--- src/rtl/ir_cmd_sequencer.sv ---
// ir_cmd_sequencer: validates NEC frames from the IR receiver, maps the command
// byte to a snake direction, queues it in a small FIFO behind a valid/ready
// handshake, and re-arms the receiver by pulsing its reset.
// Optional macro IR_REVERSE_FILTER_EN: reject a direction opposite the last
// pushed one (UP/DOWN, LEFT/RIGHT).
module ir_cmd_sequencer #(
  parameter logic [7:0] ADDR    = 8'h20,
  parameter int         DEPTH   = 4,
  parameter int         RST_CYC = 2,
  parameter int         CLR_TO  = 16
) (
  input  logic        nec_clk,
  input  logic        reset_n,
  input  logic [31:0] word_in,
  output logic        rx_rst_n,
  output logic [1:0]  dir,
  output logic        dir_valid,
  input  logic        dir_ready,
  output logic [7:0]  drop_cnt,
  output logic        stuck
);

  localparam int AW   = $clog2(DEPTH);
  localparam int CMAX = (RST_CYC > CLR_TO) ? RST_CYC : CLR_TO;
  localparam int CW   = $clog2(CMAX + 1);
  localparam logic [CW-1:0] RST_LAST = CW'(RST_CYC - 1);
  localparam logic [CW-1:0] CLR_LAST = CW'(CLR_TO - 1);

  typedef enum logic [1:0] {IDLE, CHECK, RX_RST, WAIT_CLEAR} state_t;

  state_t        state, nxt;
  logic [31:0]   cap;
  logic [CW-1:0] cnt;

  logic          cap_ld, push, drop, cnt_clr, cnt_inc, set_stuck;
  logic [1:0]    cmd_dir;
  logic          cmd_hit, frame_ok, filt_ok;

  // FIFO storage; pointers carry an extra wrap bit
  logic [1:0]    mem [DEPTH];
  logic [AW:0]   wptr, rptr;
  logic          empty, full, pop;

  assign empty     = (wptr == rptr);
  assign full      = (wptr[AW] != rptr[AW]) && (wptr[AW-1:0] == rptr[AW-1:0]);
  assign dir_valid = ~empty;
  assign dir       = mem[rptr[AW-1:0]];
  assign pop       = dir_valid & dir_ready;

  // Command byte to direction; cmd_hit flags a known command
  always_comb begin
    cmd_dir = 2'd0;
    cmd_hit = 1'b1;
    case (cap[15:8])
      8'h6A:   cmd_dir = 2'd0;
      8'hEA:   cmd_dir = 2'd1;
      8'h1A:   cmd_dir = 2'd2;
      8'h9A:   cmd_dir = 2'd3;
      default: cmd_hit = 1'b0;
    endcase
  end

  assign frame_ok = cmd_hit && (cap[23:16] == ~cap[31:24]) &&
                    (cap[7:0] == ~cap[15:8]) && (cap[31:24] == ADDR);

`ifdef IR_REVERSE_FILTER_EN
  logic [1:0] last_dir;
  logic       last_vld;

  // Opposite pairs differ only in bit 0 (UP/DOWN = 0/1, LEFT/RIGHT = 2/3)
  assign filt_ok = ~(last_vld && ((cmd_dir ^ last_dir) == 2'b01));

  // Remember the most recently pushed direction
  always_ff @(posedge nec_clk or negedge reset_n) begin
    if (!reset_n) begin
      last_dir <= 2'd0;
      last_vld <= 1'b0;
    end else if (push) begin
      last_dir <= cmd_dir;
      last_vld <= 1'b1;
    end
  end
`else
  assign filt_ok = 1'b1;
`endif

  // Next-state and per-state control strobes
  always_comb begin
    nxt       = state;
    cap_ld    = 1'b0;
    push      = 1'b0;
    drop      = 1'b0;
    cnt_clr   = 1'b0;
    cnt_inc   = 1'b0;
    set_stuck = 1'b0;
    case (state)
      IDLE: begin
        if (word_in != 32'd0) begin
          cap_ld = 1'b1;
          nxt    = CHECK;
        end
      end
      CHECK: begin
        // full is the pre-edge view: a same-cycle pop does not make room
        if (frame_ok && !full && filt_ok) push = 1'b1;
        else                              drop = 1'b1;
        cnt_clr = 1'b1;
        nxt     = RX_RST;
      end
      RX_RST: begin
        if (cnt == RST_LAST) begin
          cnt_clr = 1'b1;
          nxt     = WAIT_CLEAR;
        end else begin
          cnt_inc = 1'b1;
        end
      end
      WAIT_CLEAR: begin
        if (word_in == 32'd0) begin
          nxt = IDLE;
        end else if (cnt == CLR_LAST) begin
          set_stuck = 1'b1;
          cnt_clr   = 1'b1;
          nxt       = RX_RST;
        end else begin
          cnt_inc = 1'b1;
        end
      end
      default: nxt = IDLE;
    endcase
  end

  // State, capture register, shared cycle counter, sticky and drop counters
  always_ff @(posedge nec_clk or negedge reset_n) begin
    if (!reset_n) begin
      state    <= IDLE;
      cap      <= 32'd0;
      cnt      <= '0;
      stuck    <= 1'b0;
      drop_cnt <= 8'd0;
    end else begin
      state <= nxt;
      if (cap_ld)       cap <= word_in;
      if (cnt_clr)      cnt <= '0;
      else if (cnt_inc) cnt <= cnt + 1'b1;
      if (set_stuck)    stuck <= 1'b1;
      if (drop && drop_cnt != 8'hFF) drop_cnt <= drop_cnt + 8'd1;
    end
  end

  // Receiver reset is low for the cycles following each RX_RST cycle
  always_ff @(posedge nec_clk or negedge reset_n) begin
    if (!reset_n) rx_rst_n <= 1'b0;
    else          rx_rst_n <= (state != RX_RST);
  end

  // FIFO write/read pointers and storage
  always_ff @(posedge nec_clk or negedge reset_n) begin
    if (!reset_n) begin
      wptr <= '0;
      rptr <= '0;
      for (int i = 0; i < DEPTH; i++) mem[i] <= 2'd0;
    end else begin
      if (push) begin
        mem[wptr[AW-1:0]] <= cmd_dir;
        wptr              <= wptr + 1'b1;
      end
      if (pop) rptr <= rptr + 1'b1;
    end
  end

endmodule

--- config.mk ---
export PLATFORM = asap7
export DESIGN_NAME = ir_cmd_sequencer
export DESIGN_NICKNAME = d
export VERILOG_FILES = /design/src/rtl/ir_cmd_sequencer.sv
export SDC_FILE = /design/constraint.sdc
export NUM_CORES = 1
export LEC_CHECK = 0
export BUFFER_PORTS_ARGS = -buffer_cell BUFx4_ASAP7_75t_R
export CAP_MARGIN = 15
export CORE_ASPECT_RATIO = 1.5
export CORE_MARGIN = 1
export CORE_UTILIZATION = 25
export CORNER = TC
export DETAILED_ROUTE_END_ITERATION = 8
export RECOVER_POWER = 50
export REMOVE_ABC_BUFFERS = 1
export SYNTH_ARGS = -nofsm -noshare
export SYNTH_HDL_FRONTEND = slang
export SYNTH_SLANG_ARGS = --single-unit
--- constraint.sdc ---
# times in ps, capacitances in fF
create_clock -name nec_clk -period 412 [get_ports nec_clk]
set_clock_uncertainty 20 [all_clocks]
set_input_delay 41.2 -clock nec_clk [delete_from_list [all_inputs] [get_ports nec_clk]]
set_output_delay 41.2 -clock nec_clk [all_outputs]
set_load 5 [all_outputs]
Word level (Yosys, flattened, before mapping):

Index checks and enable logic that the tools add are counted.

* reduce and logical (&&, ||, !) cells: 14
* bitwise operators: 6
* equal/unequal tests: 20
* add/sub/neg operators: 4
* $lt $le $gt $ge: 3
* multiplexer cells: 30

Operator list (count)
* $logic_not A32 Y1: 1
* $reduce_bool A32 Y1: 1
* $eq A8 B8 Y1: 2
* $eq A8 B8 Y1 const B: 2
* $not A8 Y8: 2
* $mux W1: 14
* $mux W2: 7
* $mux W5: 2
* $add A8 B1 Y8 const B: 1
* $bwmux W8: 1
* $eq A8 B5 Y1 const B: 1
* $eq A8 B6 Y1 const B: 1
* $eq A8 B7 Y1 const B: 1
* $ne A8 B8 Y1 const B: 1
* $pmux W2 S4: 1
* $logic_and A1 B1 Y1: 7
* $add A3 B1 Y3 const B: 2
* $ge A3 B3 Y1 const B: 2
* $ne A2 B2 Y1 const B: 3
* $not A2 Y3: 2
* $pmux W2 S3: 1
* $add A5 B1 Y5 const B: 1
* $eq A5 B1 Y1 const B: 1
* $eq A5 B4 Y1 const B: 1
* 18 further kinds: 19

* flip-flop bits (word level): 63

Longest topological paths before layout:

Gate-level depths: netlist of the first run.

* word-level depth: 10
* mapped depth: 9
* gate-level depth less buffers: 6

Worst setup path before layout of the first run:

Ideal clock, no wire load.

* path kind: register to register
* from: register cap[25]
* to: register wptr[1]
* required time: 366.3 ps
* path buffers: 1
* stages on the path, launching flop included: 8
* arrival: 295.3 ps
* setup time: 25.7 ps
* slack: 71.0 ps
* path through: DFFASRHQNx1 > OAI21x1 > OR4x1 > OR5x1 > OR5x1 > BUFx6f > OR3x1 > AOI21x1

* cells in the longest elaborated chain, start to end: 8

RTL lines
* from (decl): RTL line 32 `logic [31:0] cap;`
* from (signal assigned): RTL line 143 `if (cap_ld) cap <= word_in;`
* $not A8 Y8: RTL line 63 `assign frame_ok = cmd_hit && (cap[23:16] == ~cap[31:24]) &&`
* $eq A8 B8 Y1: RTL line 63
* $logic_and A1 B1 Y1 (2 in a row): RTL line 63
* $logic_and A1 B1 Y1 *: RTL line 64 `(cap[7:0] == ~cap[15:8]) && (cap[31:24] == ADDR);`
* $logic_and A1 B1 Y1 *: RTL line 105 `if (frame_ok && !full && filt_ok) push = 1'b1;`
* $mux W1 *: RTL line 105
* $mux W1 *: RTL line 96 `case (state)`
* to (signal assigned): RTL line 166 `wptr <= wptr + 1'b1;`
* to (decl): RTL line 41 `logic [AW:0] wptr, rptr;`

Every way passes the cells marked *; elsewhere a longest branch is shown, timed or not.
A chain may end at the register's enable or synchronous reset.

Worst setup path in the final report of the first run:

* from: register cap[25]
* to: register drop_cnt[3]

* cells in the longest elaborated chain, start to end: 9

RTL lines
* $not A8 Y8: RTL line 63
* $eq A8 B8 Y1: RTL line 63
* $logic_and A1 B1 Y1 (2 in a row): RTL line 63
* $logic_and A1 B1 Y1 *: RTL line 64
* $logic_and A1 B1 Y1 *: RTL line 105
* $mux W1 *: RTL line 105
* $mux W1 *: RTL line 96
* $logic_and A1 B1 Y1 *: RTL line 147 `if (drop && drop_cnt != 8'hFF) drop_cnt <= drop_cnt + 8'd1;`
* to (signal assigned): RTL line 147
* to (decl): RTL line 19 `output logic [7:0] drop_cnt,`

Marked as above.

==> results of run 1 <==
## final timing paths
path / to / slack, ps / cells past startpoint
worst min register to register: drop_cnt[4] / 42 / 1
max in group asynchronous: cnt[2] / 266 / 3
worst min-delay path: cap[18] / 4 / 3
worst max-delay path: drop_cnt[3] / 34 / 7
worst max register to register: drop_cnt[3] / 34 / 7
min in group asynchronous: cap[3] / 42 / 3
## layout by cell type, fill, tap and decap left out, types with 6 or more instances in the layout
cell,netlist,final
BUFx4,0,55
OR3x1,14,14
OAI21x1,10,10
DFFASRHQNx1,63,63
NOR2x1,30,30
XNOR2x1,6,6
TIEHIx1,1,63
AND3x1,10,10
OA21x2,11,11
BUFx2,6,30
AO21x1,25,25
OR2x2,6,6
XNOR2x2,15,15
AO21x2,10,10
OR4x1,11,11
NAND2x1,9,9
AND2x2,18,18
INVx1,36,36
OR5x1,7,7
## logic make-up after synthesis
family	Yosys count
xor+xnor	22
flops	63
compound gates	67
other cells	1
simple gates	117
buf+inv	51
## synthesized netlist by cell type (2+ instances only)
cell,number,area [um2]
AND2x2,18,1.57
AND3x1,10,0.875
AND4x1,4,0.408
AND5x1,3,0.350
AO21x1,25,2.19
AO21x2,10,1.02
AOI21x1,4,0.467
BUFx2,6,0.437
BUFx3,3,0.262
BUFx6f,5,0.729
DFFASRHQNx1,63,23.9
INVx1,36,1.57
NAND2x1,9,0.787
NOR2x1,30,2.62
NOR3x1,2,0.321
OA211x2,3,0.350
OA21x2,11,1.12
OAI21x1,10,1.17
OR2x2,6,0.525
OR3x1,14,1.22
OR4x1,11,1.12
OR5x1,7,0.816
XNOR2x1,6,1.05
XNOR2x2,15,2.41
## power groups by stage
stage                     Clock (W)  Combinational (W)  Sequential (W)
after floorplan                   0           0.000176        0.000290
after global placement            0           0.000213        0.000298
after detailed placement          0           0.000214        0.000299
after CTS                  0.000149           0.000219        0.000294
after global routing       0.000155           0.000230        0.000299
final                      0.000147           0.000219        0.000294
## sequential cells by signal (all words and copies together), names as in the netlist
register and count:
cap 32, stuck 1, rx_rst_n 1, wptr 3
mem 8, cnt 5, state 2, drop_cnt 8
rptr 3
## stage by stage
stage	power, W	area, um2
final	0.000659	62.3
after global routing	0.000684	62.3
after CTS	0.000662	62.1
after detailed placement	0.000513	58.5
after global placement	0.000511	58.5
after floorplan	0.000466	49.8
## routing by layer
metal,up-vias,track usage
M3,146,0.107
M1,1273,-
M6,0,0
M7,-,0
M2,1860,0.0967
M5,0,0.0119
M4,32,0.0166
## timing repair
item | in CTS | in global routing
hold buffers | 23 | 4
endpoints found under the hold margin | 85 | 10
endpoints found under the setup margin | 0 | 0
## worst reg2reg max path: cells and delay by family (launching register included)
| family | cells | stage delay, ps |
|---|---|---|
| AOI/OAI and AO/OA | 1 | 17 |
| and+or+nand+nor | 4 | 184 |
| buffers and inverters | 1 | 39 |
| xor gates and xnor gates | 1 | 28 |
| DFF | 1 | 73 |
## cell type report
cell class,count,area [um2],area share
Multi-Input combinational cell,206,21.5,0.346
Clock inverter,1,0.0729,0.00117
Clock buffer,15,1.85,0.0297
Inverter,36,1.57,0.0253
Sequential cell,63,23.9,0.383
Timing Repair Buffer,76,6.97,0.112
Tie cell,63,2.76,0.0442
Tap cell,126,3.67,0.0589
==> results by group, run 1 <==
Status
  – Outcome: completed

Yosys
  – Simple-Gate Fraction of Synth Area: 0.226
  – Netlist Area Pre-Place: around 50 um2
  – Synth Warn #: 1
  – Post-synthesis sequential area ratio: 0.490
  – Largest family of logic cells by synthesized area: simple AND/OR/NAND/NOR gates
  – Avg Inst Size Synth: ~0.15 um2
  – Main synth FF type: DFFASRHQNx1
  – Yosys cell types: 34
  – Flops & latches, synth: 63
  – Post-synthesis adder-cell area fraction: 0
  – Asr flop ratio synth: 1.00
  – XOR/XNOR Fraction of Synth Area: 0.0742
  – Cells after Synth: 321
  – Compound-gate portion of the synthesized area: 0.141

Worst setup path
  – CP peak stage delay: between 70 and 80 ps
  – Critical path data arrival time: about 400 ps
  – CP top delay family: simple AND/OR/NAND/NOR gates
  – Buf/Inv on CP: 1
  – Crit path kind: reg -> reg
  – CP Launch Type: flop
  – CP max stage cell: DFFASRHQNx1
  – CP Data Required Time: approximately 440 ps
  – R2r startpoint: cap[25]
  – Most Frequent Cell on Critical Path: OR5x1
  – Worst Path Max Fanout: 22
  – Cell Chain, Critical Path: OAI21x1, OR4x1, OR5x1, OR5x1, BUFx3, AND5x1, XNOR2x2
  – Critical path launch point: cap[25]
  – Setup crit end kind: flop

Global routing
  – Gr usage total: 0.0482
  – First-pass GRT wire length: approximately 1600 um
  – Vias in the first global route: 3,296
  – Global route total overflow: 0
  – Pin count of the biggest net entering global routing: between 60 and 70

Power and ir drop
  – Leakage: 45.3 nW
  – Sw frac: 0.317
  – Internal power: 0.000450 W
  – Pwr/cell area: between 10,000 and 15,000 nW/um2
  – Clock power frac: 0.223
  – Gate power share: 0.332
  – NetSw: 0.000209 W
  – Maximum vdd ir drop: 2800 uV
  – Fraction of power consumed by sequential logic: 0.446

Timing
  – FMAX: roughly 2.6 GHz
  – Slew Limit Fails: 0
  – Final Hold Viols: 0
  – Final Setup Violations: 0
  – Post-layout min period: ~380 ps
  – Sum Neg Setup Slack: 0 ps
  – Crit share post-route: 0.918
  – Worst setup margin: approximately 34 ps
  – Fin Hold WS: 4.17 ps
  – RSZ-0062 raised after global routing: no
  – Worst Tran Pin Value: ~290 ps
  – Worst relative slew slack: 0.105

Cells and area
  – Ant. Diodes: 0
  – Final Util: 0.323
  – Layout Cells excl Fill: 586
  – Layout filler cell count: roughly 900
  – Area Overhead vs Synth: 27.9%
  – Nets: 490
  – Share of cells above drive strength 1: 0.343

Placement
  – Routability cong.: roughly 0.52
  – Detailed Place HPWL: roughly 730 um
  – Port bufs: between 40 and 50
  – DP Cell Count: 543
  – Pre-CTS setup slack: around 32 ps

Clock tree
  – Post-CTS Repair Setup Buffers: 0
  – Bufs on Longest Clock Path: 2
  – Post-cts repair resize count: 0
  – Clk slew on worst S/H paths: 21 ps
  – CTS sink cnt: 63
  – CTS tree: built
  – CTS buffer count: 9
  – H-tree levels: 3
  – Clock Tree Root: BUFx4
  – Clock latency on the worst-skew pair: just over 60 ps

Flow run
  – Maxcap violations: 0

Die
  – Core region area: around 190 um2
  – Die Wd: approximately 13 um
  – Row cnt: 63
  – Total die area: between 200 and 300 um2
  – Initial Util: 0.253
  – Die H: roughly 19 um
  – Top Ports: 48

Drt
  – WL per Instance: between 1.5 and 2 um
  – DRC: 0
  – Pre-Repair DR Iteration Count: 2
  – Via-per-instance ratio: 5.65
  – Top Metal Used: M5
  – Routed WL: between 900 and 1000 um
  – M3 wire len: roughly 540 um
  – Wire length on M4: approximately 62 um
  – WL M2: between 300 and 400 um
  – DR vias: around 3,300
  – Iter 0 DRT Violations: roughly 110
  – DRT antenna net count: 0

Worst hold path
  – Min-delay worst type: in -> reg
  – Hold path startpoint: word_in[18]
Power figures use the tool's default switching activity.
==> run 2, diff against run 1 <==
Settings changed: CORE_ASPECT_RATIO 1.5 to 1.25.
==> run 2 against run 1 <==
  * First-iteration DRC count is 33% lower
  * Die area is 0.31% lower
  * Count of clock-buffer cells in the layout down 3
  * Critical endpoint unchanged
==> results by group, run 2 (synthesis gave the netlist of run 1 again) <==
Worst setup path
  – CP max stage cell: DFFASRHQNx1 (unchanged)
  – CP peak stage delay: 75 ps (was 73 ps)
  – Cell Chain, Critical Path: OAI21x1, OR4x1, OR5x1, OR5x1, BUFx3, AND5x1, XNOR2x2 (unchanged)
  – Crit path kind: reg -> reg (unchanged)
  – Buf/Inv on CP: 1 (unchanged)
  – FF-to-FF path depth: 7 (unchanged)
  – Worst Path Max Fanout: 22 (unchanged)
  – Setup crit end kind: flop (unchanged)
  – R2R Path End: drop_cnt[3] (unchanged)
  – CP Data Required Time: 438 ps (was 437 ps)
  – Most Frequent Cell on Critical Path: OR5x1 (unchanged)
  – Critical path data arrival time: 404 ps (was 403 ps)
  – R2r setup slk: 33 ps (was 34 ps)
  – CP Launch Type: flop (unchanged)
  – R2r startpoint: cap[25] (unchanged)
  – CP top delay family: simple AND/OR/NAND/NOR gates (unchanged)
  – Worst path depth: 7 (unchanged)

Clock tree
  – CTS sink cnt: 63 (unchanged)
  – Bufs on Longest Clock Path: 2 (unchanged)
  – Clock latency on the worst-skew pair: 63 ps (was 62 ps)
  – CTS tree: built (unchanged)
  – Clk slew on worst S/H paths: 23 ps (was 21 ps)
  – H-tree levels: 3 (unchanged)
  – Clock Tree Root: BUFx4 (unchanged)
  – CTS buffer count: 9 (unchanged)

Drt
  – DR vias: 3,293 (was 3,311)
  – M3 wire len: 529 um (was 538 um)
  – DRC: 0 (unchanged)
  – Via-per-instance ratio: 5.72 (was 5.65)
  – Pre-Repair DR Iteration Count: 6 (was 2)
  – WL M2: 357 um (was 330 um)
  – Iter 0 DRT Violations: 72 (was 108)
  – Wire length on M4: 72 um (was 62 um)
  – Routed WL: 980 um (was 956 um)
  – WL per Instance: 1.70 um (was 1.63 um)
  – DRT antenna net count: 0 (unchanged)

Cells and area
  – Ant. Diodes: 0 (unchanged)
  – Largest register by flop count: cap (unchanged)
  – Share of cells above drive strength 1: 0.346 (was 0.343)
  – Area Overhead vs Synth: 27.0% (was 27.9%)
  – Most frequent cells in the layout: 63 x DFFASRHQNx1, 63 x TIEHIx1, 55 x BUFx4 (unchanged)
  – Nets: 492 (was 490)
  – Biggest regs: cap x32, drop_cnt x8, mem x8 (unchanged)
  – Final Util: 0.324 (was 0.323)
  – Layout Cells excl Fill: 576 (was 586)
  – Max FFs per register: 32 (unchanged)

Power and ir drop
  – Total power: 0.000646 W (was 0.000659 W)
  – Leakage: 45.1 nW (was 45.3 nW)
  – Maximum vdd ir drop: 2220 uV (was 2800 uV)
  – Pwr/cell area: 10,400 nW/um2 (was 10,600 nW/um2)

Timing
  – Worst Tran Pin Value: 289 ps (was 286 ps)
  – Worst setup margin: 33.5 ps (was 33.8 ps)
  – Slew Limit Fails: 0 (unchanged)
  – Final Setup Violations: 0 (unchanged)
  – Worst relative slew slack: 0.0956 (was 0.105)
  – RSZ-0062 raised after global routing: no (unchanged)
  – Sum Neg Setup Slack: 0 ps (unchanged)
  – Crit share post-route: 0.919 (was 0.918)
  – FMAX: 2.64 GHz (about the same)
  – Post-layout min period: 379 ps (was 378 ps)
  – Final Hold Viols: 0 (unchanged)

Placement
  – Pre-CTS setup slack: 40.8 ps (was 32.2 ps)
  – DP Cell Count: 533 (was 543)
  – Detailed Place HPWL: 743 um (was 728 um)
  – Port bufs: 47 (unchanged)
  – Routability cong.: 0.535 (was 0.518)

Global routing
  – Global route total overflow: 0 (unchanged)
  – Vias in the first global route: 3,334 (was 3,296)
  – Pin count of the biggest net entering global routing: 64 (unchanged)
  – First-pass GRT wire length: 1590 um (was 1580 um)
  – Gr usage total: 0.0489 (was 0.0482)

Flow run
  – Maxcap violations: 0 (unchanged)

Die
  – Top Ports: 48 (unchanged)
  – Die H: 17.6 um (was 19.1 um)
  – Core region area: 191 um2 (was 193 um2)
  – Row cnt: 57 (was 63)
  – Total die area: 255 um2 (was 256 um2)
  – Initial Util: 0.255 (was 0.253)
  – Die Wd: 14.5 um (was 13.4 um)

Worst hold path
  – Min-delay worst type: in -> reg (unchanged)
  – Hold path depth: 3 (unchanged)
  – Worst Hold Path EP: cap[18] (unchanged)
  – Hold path startpoint: word_in[18] (unchanged)

Status
  – Outcome: completed (unchanged)
[run 2: changes by cell type in the layout (fill, tap and decap cells not counted), sizes merged]
cell  previous run  this run
INV             37        40
BUF             91        90
[run 2: metal layers]
metal  GRT usage  vias to the layer above  part of all wire
M7             0                        -                 0
M6             0                        0                 0
M5        0.0119                        0             0.020
M4        0.0175                       28             0.073
M3         0.110                      162              0.54
M2        0.0969                     1825              0.36
M1             -                     1278                 -
[run 2: worst max path at each step]
stage	startpoint	to	slack, ps
floorplan	cap[25]	drop_cnt[3]	22
global placement	cap[25]	drop_cnt[3]	44
detailed placement	cap[25]	drop_cnt[3]	41
CTS	cap[25]	drop_cnt[3]	35
global route	cap[25]	drop_cnt[3]	24
finish	cap[25]	drop_cnt[3]	33
[run 2: through the flow]
stage	cell area, um2	hold slack (ps)
2_1_floorplan	49.8	0.0373
3_3_place_gp	58.2	41.7
3_5_place_dp	58.2	42.4
4_1_cts	61.6	1.29
5_1_grt	61.9	0.0910
6_report	61.9	2.43
[run 2: cell type report]
class | instances | area (um2)
sequential | 63 | 23.9
fill | 890 | 129
multi-input combinational | 206 | 21.5
clock inverter | 4 | 0.335
tie | 63 | 2.76
timing repair buffer | 78 | 7.09
clock buffer | 12 | 1.37
tap | 114 | 3.32
inverter | 36 | 1.57
[run 2: worst reg2reg max path, stage delays in order (launching register included)]
cell and delay (ps):
DFFASRHQNx1 75, OAI21x1 17, OR4x1 38, OR5x1 49, OR5x1 48, BUFx3 38, AND5x1 47, XNOR2x2 29
[run 2: report_power, final]
group / total (W) / leakage, nW / internal (W) / switching, W
clock network: 0.000133 / 2.07 / 0.0000642 / 0.0000689
logic: 0.000219 / 32.3 / 0.000131 / 0.0000881
registers: 0.000294 / 10.7 / 0.000236 / 0.0000582
[run 2: repair_timing]
| action | CTS | global route |
|---|---|---|
| resized for setup | 0 | 0 |
| endpoints found under the hold margin | 85 | 4 |
| hold buffers | 23 | 4 |
| setup buffers | 0 | 0 |
==> run 3, diff against run 2 <==
Settings changed: PLACE_DENSITY set to 0.45.
==> run 3 against run 2 <==
  * Highest routed layer unchanged
  * Maximum frequency is 1.6% higher
  * Clock power is 6% higher
  * Via count is 2.6% higher
  * Count of clock-buffer cells in the layout is 1 lower
  * Combinational power is 5% higher
  * First-iteration DRC count is 69% lower
  * Die area stayed put
  * Register-to-register slack better by 6 ps
  * Sequential share of layout area is 1.4 points lower
==> results by group, run 3 (synthesis gave the netlist of run 1 again) <==
Status
  – Outcome: completed (unchanged)

Cells and area
  – Ant. Diodes: 0 (unchanged)
  – Biggest regs: cap x32, drop_cnt x8, mem x8 (unchanged)
  – Area Overhead vs Synth: 31.7% (was 27.0%)
  – Share of cells above drive strength 1: 0.385 (was 0.346)
  – Final Util: 0.336 (was 0.324)
  – Nets: 521 (was 492)
  – Layout filler cell count: 924 (was 890)
  – Largest register by flop count: cap (unchanged)
  – Most frequent cells in the layout: 63 x DFFASRHQNx1, 63 x TIEHIx1, 56 x BUFx2 (was 63 x DFFASRHQNx1, 63 x TIEHIx1, 55 x BUFx4)
  – Layout Cells excl Fill: 605 (was 576)
  – Max FFs per register: 32 (unchanged)

Worst setup path
  – Critical path data arrival time: 399 ps (was 404 ps)
  – R2R Path End: drop_cnt[3] (unchanged)
  – R2r setup slk: 39 ps (was 33 ps)
  – R2r startpoint: cap[25] (unchanged)
  – FF-to-FF path depth: 7 (unchanged)
  – CP Data Required Time: 438 ps (about the same)
  – CP Launch Type: flop (unchanged)
  – Worst Path Max Fanout: 22 (unchanged)
  – Setup crit end kind: flop (unchanged)
  – Crit path kind: reg -> reg (unchanged)

Worst hold path
  – Worst Hold Path EP: cap[10] (was cap[18])
  – Min-delay worst type: in -> reg (unchanged)
  – Hold path depth: 3 (unchanged)
  – Hold path startpoint: word_in[10] (was word_in[18])

Drt
  – WL M2: 407 um (was 357 um)
  – Wire length on M4: 55 um (was 72 um)
  – DRC: 0 (unchanged)
  – Via-per-instance ratio: 5.59 (was 5.72)
  – WL per Instance: 1.65 um (was 1.70 um)
  – Pre-Repair DR Iteration Count: 3 (was 6)
  – Routed WL: 997 um (was 980 um)
  – DRT antenna net count: 0 (unchanged)
  – Iter 0 DRT Violations: 22 (was 72)
  – DR vias: 3,380 (was 3,293)
  – M3 wire len: 505 um (was 529 um)

Die
  – Core region area: 191 um2 (unchanged)
  – Top Ports: 48 (unchanged)
  – Initial Util: 0.255 (unchanged)
  – Total die area: 255 um2 (unchanged)
  – Die H: 17.6 um (unchanged)
  – Row cnt: 57 (unchanged)
  – Die Wd: 14.5 um (unchanged)

Clock tree
  – CTS tree: built (unchanged)
  – CTS buffer count: 9 (unchanged)
  – CTS sink cnt: 63 (unchanged)
  – Clk slew on worst S/H paths: 24 ps (was 23 ps)
  – H-tree levels: 3 (unchanged)
  – Clock Tree Root: BUFx4 (unchanged)
  – Post-cts repair resize count: 0 (unchanged)
  – Clock latency on the worst-skew pair: 64 ps (was 63 ps)
  – Bufs on Longest Clock Path: 2 (unchanged)

Global routing
  – Global route total overflow: 0 (unchanged)
  – Vias in the first global route: 3,409 (was 3,334)
  – First-pass GRT wire length: 1620 um (was 1590 um)
  – Gr usage total: 0.0506 (was 0.0489)
  – Pin count of the biggest net entering global routing: 64 (unchanged)

Timing
  – RSZ-0062 raised after global routing: no (unchanged)
  – Final Hold Viols: 0 (unchanged)
  – Final Setup Violations: 0 (unchanged)
  – Crit share post-route: 0.904 (was 0.919)
  – Worst setup margin: 39.4 ps (was 33.5 ps)
  – Worst Tran Pin Value: 300 ps (was 289 ps)
  – FMAX: 2.68 GHz (was 2.64 GHz)
  – Worst relative slew slack: 0.0623 (was 0.0956)
  – Post-layout min period: 373 ps (was 379 ps)
  – Sum Neg Setup Slack: 0 ps (unchanged)
  – Slew Limit Fails: 0 (unchanged)

Placement
  – Detailed Place HPWL: 731 um (was 743 um)
  – DP Cell Count: 534 (was 533)
  – Port bufs: 47 (unchanged)
  – Pre-CTS setup slack: 35.5 ps (was 40.8 ps)
  – Routability cong.: 0.531 (was 0.535)

Power and ir drop
  – Total power: 0.000659 W (was 0.000646 W)
  – Maximum vdd ir drop: 2270 uV (was 2220 uV)
  – Leakage: 47.7 nW (was 45.1 nW)
  – Pwr/cell area: 10,300 nW/um2 (was 10,400 nW/um2)

Flow run
  – Maxcap violations: 0 (unchanged)
==> run 3: cell count changes in the layout (fill, tap and decap cells not counted), sizes merged <==
cell  delta
INV      +1
BUF     +28
==> run 3: report_power, final <==
group          internal (W)  switching (W)  total (W)
Sequential         0.000236      0.0000532   0.000289
Combinational      0.000136      0.0000926   0.000229
Clock             0.0000659      0.0000753   0.000141
==> run 3: what timing repair did <==
item                                   in CTS  in global routing
endpoints found under the hold margin      89                  8
hold buffers                               47                  8
setup buffers                               0                  0
==> run 3: layout make-up <==
| class | instances | area (um2) | share of cell area |
|---|---|---|---|
| clock buffers | 11 | 1.33 | 0.0207 |
| clock inverters | 5 | 0.467 | 0.00727 |
| multi-input cells | 206 | 21.5 | 0.336 |
| well taps | 114 | 3.32 | 0.0518 |
| repair buffers | 107 | 9.33 | 0.145 |
| tie cells | 63 | 2.76 | 0.0429 |
| flip-flops and latches | 63 | 23.9 | 0.372 |
| inverters | 36 | 1.57 | 0.0245 |
==> run 3: routing by layer <==
layer | vias to the layer above | share of wire | track usage
M1 | 1335 | - | -
M2 | 1897 | 0.41 | 0.109
M3 | 114 | 0.51 | 0.104
M4 | 34 | 0.055 | 0.0150
M5 | 0 | 0.029 | 0.0182
M6 | 0 | 0 | 0
M7 | - | 0 | 0
==> run 3: how the worst max path moves through the flow <==
stage,startpoint,endpoint,slack [ps],cells past startpoint
2_1_floorplan,cap[25],drop_cnt[3],22,6
3_3_place_gp,word_in[4],cap[28],37,7
3_5_place_dp,word_in[4],cap[9],35,7
4_1_cts,cap[25],drop_cnt[3],41,7
5_1_grt,cap[25],drop_cnt[3],31,7
6_report,cap[25],drop_cnt[3],39,7
==> run 3: worst max-delay path, cell delays in order, from the launching register on <==
cell	delay (ps)
DFFASRHQNx1	74
OAI21x1	16
OR4x1	38
OR5x1	49
OR5x1	47
BUFx3	39
AND5x1	38
XNOR2x2	28
==> run 3: metrics by stage <==
stage               hold WS, ps  instance area, um2
floorplan                0.0373                49.8
global placement           41.8                58.4
detailed placement         42.0                58.4
CTS                       0.610                63.7
global route              0.680                64.2
finish                     4.94                64.2
